`src/rtl/uart_cmd_parser.sv`:
```
// UART command header decoder: turns SYNC0/SYNC1/CMD/LEN_H/LEN_L/CHK frames
// into a cmd/rx_cnt request for the FIFO controller and drives its frame-end handshake.
module uart_cmd_parser #(
  parameter logic [7:0]  SYNC0   = 8'h55,
  parameter logic [7:0]  SYNC1   = 8'hAA,
  parameter int unsigned TIMEOUT = 5_000_000,
  parameter int unsigned FE_LEN  = 4
) (
  input  logic        clk,
  input  logic        rst_n,
  input  logic [7:0]  rx_data,
  input  logic        rx_valid,
  input  logic        fifo_busy,
  input  logic        fifo_done,
  output logic [7:0]  cmd,
  output logic [15:0] rx_cnt,
  output logic        en_fc,
  output logic        fe_done,
  output logic [7:0]  err_cnt,
  output logic        parser_busy
);

  localparam int unsigned TW = (TIMEOUT > 1) ? $clog2(TIMEOUT) : 1;
  localparam int unsigned FW = (FE_LEN > 1) ? $clog2(FE_LEN) : 1;

  typedef enum logic [3:0] {
    S_IDLE,
    S_H1,
    S_CMD,
    S_LH,
    S_LL,
    S_CHK,
    S_ISSUE,
    S_WAIT,
    S_FE,
    S_DRAIN
  } state_t;

  state_t          state;
  state_t          next_state;
  logic [7:0]      cmd_r;
  logic [15:0]     rx_cnt_r;
  logic [TW-1:0]   tmo_cnt;
  logic [FW-1:0]   fe_cnt;

  logic            in_hdr;
  logic            timeout_hit;
  logic            cmd_legal;
  logic            frame_ok;
  logic            accept;
  logic            err_inc;
  logic            en_fc_d;
  logic            fe_done_d;

  assign in_hdr      = state inside {S_H1, S_CMD, S_LH, S_LL, S_CHK};
  // A byte arriving on the expiry cycle takes priority over the timeout.
  assign timeout_hit = in_hdr && !rx_valid && (tmo_cnt == TW'(TIMEOUT - 1));
  assign cmd_legal   = cmd_r inside {8'h01, 8'h02, 8'h03, 8'h04, 8'h06};
  assign frame_ok    = cmd_legal &&
                       (rx_data == (cmd_r ^ rx_cnt_r[15:8] ^ rx_cnt_r[7:0]));
  assign parser_busy = (state != S_IDLE);

  always_ff @(posedge clk or negedge rst_n) begin
    if (!rst_n) begin
      state <= S_IDLE;
    end else begin
      state <= next_state;
    end
  end

  always_comb begin
    next_state = state;
    case (state)
      S_IDLE: begin
        if (rx_valid && rx_data == SYNC0) next_state = S_H1;
      end
      S_H1: begin
        if (rx_valid) begin
          if (rx_data == SYNC1)      next_state = S_CMD;
          else if (rx_data == SYNC0) next_state = S_H1;
          else                       next_state = S_IDLE;
        end
      end
      S_CMD: begin
        if (rx_valid) next_state = S_LH;
      end
      S_LH: begin
        if (rx_valid) next_state = S_LL;
      end
      S_LL: begin
        if (rx_valid) next_state = S_CHK;
      end
      S_CHK: begin
        if (rx_valid) next_state = frame_ok ? S_ISSUE : S_IDLE;
      end
      S_ISSUE: begin
        if (fifo_busy) next_state = S_WAIT;
      end
      S_WAIT: begin
        if (fifo_done) next_state = S_FE;
      end
      S_FE: begin
        if (fe_cnt == '0) next_state = S_DRAIN;
      end
      S_DRAIN: begin
        if (!fifo_busy) next_state = S_IDLE;
      end
      default: next_state = S_IDLE;
    endcase
    if (timeout_hit) next_state = S_IDLE;
  end

  always_comb begin
    accept    = (state == S_CHK) && rx_valid && frame_ok;
    err_inc   = timeout_hit ||
                ((state == S_H1) && rx_valid && (rx_data != SYNC1) && (rx_data != SYNC0)) ||
                ((state == S_CHK) && rx_valid && !frame_ok);
    en_fc_d   = (state == S_ISSUE) && !fifo_busy;
    fe_done_d = 1'b0;
    if (state == S_WAIT && fifo_done) begin
      fe_done_d = 1'b1;
    end else if (state == S_FE) begin
      fe_done_d = (fe_cnt != '0);
    end
  end

  always_ff @(posedge clk or negedge rst_n) begin
    if (!rst_n) begin
      cmd_r    <= '0;
      rx_cnt_r <= '0;
      cmd      <= '0;
      rx_cnt   <= '0;
      en_fc    <= 1'b0;
      fe_done  <= 1'b0;
      fe_cnt   <= '0;
      tmo_cnt  <= '0;
      err_cnt  <= '0;
    end else begin
      if (rx_valid) begin
        if (state == S_CMD) cmd_r          <= rx_data;
        if (state == S_LH)  rx_cnt_r[15:8] <= rx_data;
        if (state == S_LL)  rx_cnt_r[7:0]  <= rx_data;
      end
      if (accept) begin
        cmd    <= cmd_r;
        rx_cnt <= rx_cnt_r;
      end
      en_fc   <= en_fc_d;
      fe_done <= fe_done_d;
      if (state == S_WAIT && fifo_done) begin
        fe_cnt <= FW'(FE_LEN - 1);
      end else if (state == S_FE && fe_cnt != '0) begin
        fe_cnt <= fe_cnt - FW'(1);
      end
      if (!in_hdr || rx_valid || timeout_hit) begin
        tmo_cnt <= '0;
      end else begin
        tmo_cnt <= tmo_cnt + TW'(1);
      end
      if (err_inc && err_cnt != '1) begin
        err_cnt <= err_cnt + 8'd1;
      end
    end
  end

endmodule

```
`config.mk`:
```
export PLATFORM = ihp-sg13g2
export DESIGN_NAME = uart_cmd_parser
export DESIGN_NICKNAME = d
export VERILOG_FILES = /design/src/rtl/uart_cmd_parser.sv
export SDC_FILE = /design/constraint.sdc
export NUM_CORES = 1
export LEC_CHECK = 0
export BUFFER_PORTS_ARGS = -buffer_cell sg13g2_buf_2
export CAP_MARGIN = 15
export CORE_MARGIN = 22
export CORE_UTILIZATION = 58
export DETAILED_ROUTE_END_ITERATION = 16
export PLACE_DENSITY = 0.93
export SLEW_MARGIN = 20
export SYNTH_ARGS = -nofsm -noshare
export SYNTH_HDL_FRONTEND = slang
export SYNTH_SLANG_ARGS = --single-unit
```
`constraint.sdc`:
```
create_clock -name clk -period 1.8 [get_ports clk]
set_clock_uncertainty 0.15 [all_clocks]
set_input_delay 0.27 -clock clk [delete_from_list [all_inputs] [get_ports clk]]
set_output_delay 0.27 -clock clk [all_outputs]
set_load 0.01 [all_outputs]
```
==> metrics.yaml <==
grt:
  grt_pass1_wl_um: 20200
  grt_pass1_vias: 2985
  grt_overflow: 0
  grt_usage: 0.0729
  grt_max_degree: 17
  antenna_found_initial: 0
timing:
  clock.fmax_mhz: 579
  tightest_slew_ns: 0.356
  setup_viol: 0
  fin_tns_setup_ns: 0
  fin_crit_sh: 0.960
  drv_fanout: 1
  finalHoldViolations: 0
  finalCriticalPeriod_ns: 1.73
  slew_headroom: 0.858
  drv_slew: 0
  grt_setup_unrepaired: "no"
place:
  place.port_buffers: 47
  dp.final_hpwl_um: 9500
  gp_congestion: 0.453
route:
  wl_metal3_um: 5100
  dr_total_vias: 3040
  viasPerCell: 6.40
  drc: 0
  ant_nets: 0
  routed_wl_um: 13300
  drt_pass1_iterations: 4
  dr_wl_metal4_um: 562
  maxUsedRoutingLayer: "Metal4"
  wl_per_cell_um: 28.0
  dr.first_iter.drc_count: 203
  metal2Wirelength_um: 7640
yosys:
  yosysSeqAreaShare: 0.562
  syn-num-nets: 383
  ys_types: 32
  netlist_area_mm2: 0.00759
  synthCells: 370
  ys_ff_latch: 87
  synth_flop_cell: "dfrbpq_1"
  synth.area.top_cells: "dfrbpq_1, mux2_1, xor2_1"
  yosys_warnings: 1
  synth.largest_area_cell: "dfrbpq_1"
  netlist.area_leader.share: 0.562
  syn_area_per_cell_um2: 20.5
critical_path:
  crit_type: "in2reg"
  end_kind: "flop"
  worst_setup_path_start_kind: "primary input"
  arrival_ns: 1.80
  reg2regPathDepth: 8
  crit_path_max_fanout: 6
  cp.required_ns: 1.87
floorplan:
  core_area_mm2: 0.0130
  taps: 0
  row_count: 30
  die_area_mm2: 0.0251
  io_pins: 48
  die_h_um: 158
  die_w_um: 158
  initial_core_util: 0.586
worst_hold_path:
  min_path_cells: 2
  hold_class: "in2reg"
pwr:
  ir_drop_v: 0.0108
  clockPowerShare: 0.197
  p_seq_frac: 0.589
  finalPower_w: 0.00591
  combPwrFrac: 0.214
  switchingPower_w: 0.00139
  internal-power_w: 0.00452
  switching_share: 0.236
  powerDensity_mw_per_mm2: 672
  power_leakage_nw: 324
status:
  violations: "fanout limit"
  outcome: "finished with violations"
finish:
  final_util: 0.679
  drive_gt1_frac: 0.166
  syn2layout_area_growth_pct: 15.9
  diodes: 0
  fin_nets: 481
clocking:
  cts_max_path_buffers: 2
  path_clk_slew_ns: 0.03
  clkSinkCount: 87
  cts_htree_levels: 4
  tritoncts: "done"
  clock_latency_ns: 0.33
  cts_made_buffers: 17
  root_buffer: "buf_4"
flow_run:
  drv_cap: 0
==> cells by family (layout without fill, tap and decap cells) <==
logic type | count (synthesis) | count (layout) | synth area share
multiplexers | 50 | 50 | 0.120
AND/OR/NAND/NOR | 145 | 145 | 0.179
AO/OA/AOI/OAI | 22 | 22 | 0.0299
XOR/XNOR | 44 | 44 | 0.0842
flip-flops | 87 | 87 | 0.562
buffers and inverters | 22 | 127 | 0.0254
==> layout by cell type (no fill, tap or decap), types with 19 or more instances in the layout <==
| cell type | netlist | layout |
|---|---|---|
| nand2_1 | 28 | 28 |
| mux2_1 | 50 | 50 |
| inv_1 | 10 | 19 |
| nor2_1 | 31 | 31 |
| buf_1 | 6 | 30 |
| buf_2 | 2 | 48 |
| xnor2_1 | 19 | 19 |
| dfrbpq_1 | 87 | 87 |
| xor2_1 | 25 | 25 |
| buf_8 | 2 | 19 |
==> cell usage after synthesis, types with 6 or more instances <==
cell type / number
and4_1: 6
nand3_1: 11
buf_1: 6
nor2_1: 31
nor4_1: 6
nand2_1: 28
nor3_1: 7
xor2_1: 25
inv_1: 10
mux2_1: 50
nor2b_1: 13
and2_1: 7
dfrbpq_1: 87
xnor2_1: 19
nand4_1: 13
a21oi_1: 10
==> state kept, by name, indices dropped and copies added (netlist names) <==
name / flops
err_cnt: 8
rx_cnt_r: 16
tmo_cnt: 23
en_fc: 1
state: 4
cmd_r: 8
rx_cnt: 16
fe_cnt: 2
cmd: 8
fe_done: 1
==> critical path, cell delays in order <==
cell	delay, ns
dlygate4sd3_1	0.36
buf_2	0.11
nor2b_1	0.18
nand4_1	0.19
a221oi_1	0.22
buf_1	0.18
a21oi_1	0.13
mux2_1	0.15
==> routing by layer <==
layer	GRT usage	vias to the layer above
Metal3	0.100	92
Metal4	0	0
Metal5	0	-
Metal2	0.204	1386
Metal1	-	1562
==> per-stage QoR <==
step / setup WS (ns) / hold slack, ns / cell area (um^2) / instances
2_1_floorplan: 0.336 / 0.131 / 7590 / 370
3_3_place_gp: 0.140 / 0.116 / 8170 / 439
3_5_place_dp: 0.0832 / 0.117 / 8170 / 439
4_1_cts: 0.0833 / 0.000879 / 8650 / 467
5_1_grt: 0.0206 / 0.0000984 / 8790 / 475
6_report: 0.0719 / 0.0211 / 8790 / 475
==> area by class of cell <==
class	instances	area (um^2)
clock inverter	9	49.0
sequential	87	4260
multi-input combinational	261	3150
clock buffer	17	392
inverter	10	54.4
fill	555	4160
timing repair buffer	91	887
==> worst paths after layout <==
path	startpoint	end	slack, ns
worst max register to register	rx_cnt_r[13]	rx_cnt[13]	0.13
worst min register to register	cmd[7]	cmd[7]	0.12
worst max-delay path	rx_data[6]	err_cnt[4]	0.07
worst min-delay path	rx_data[4]	rx_cnt_r[4]	0.02
min in group asynchronous	rst_n	tmo_cnt[20]	0.36
max in group asynchronous	rst_n	cmd[7]	0.58
==> power by group through the flow <==
| stage | Combinational [W] | Clock, W | Sequential (W) |
|---|---|---|---|
| finish | 0.00126 | 0.00117 | 0.00348 |
| global route | 0.00138 | 0.00126 | 0.00352 |
| CTS | 0.00123 | 0.00118 | 0.00347 |
| detailed placement | 0.00121 | 0 | 0.00350 |
| global placement | 0.00116 | 0 | 0.00347 |
| floorplan | 0.000938 | 0 | 0.00340 |
==> what timing repair did <==
| item | 4_1_cts | 5_1_grt |
|---|---|---|
| hold buffers | 2 | 8 |
| setup endpoints to repair | 0 | 5 |
| endpoints found under the hold margin | 2 | 9 |
| setup buffers | 0 | 0 |
| resized for setup | 0 | 2 |
(Power assumes the default switching activity.)
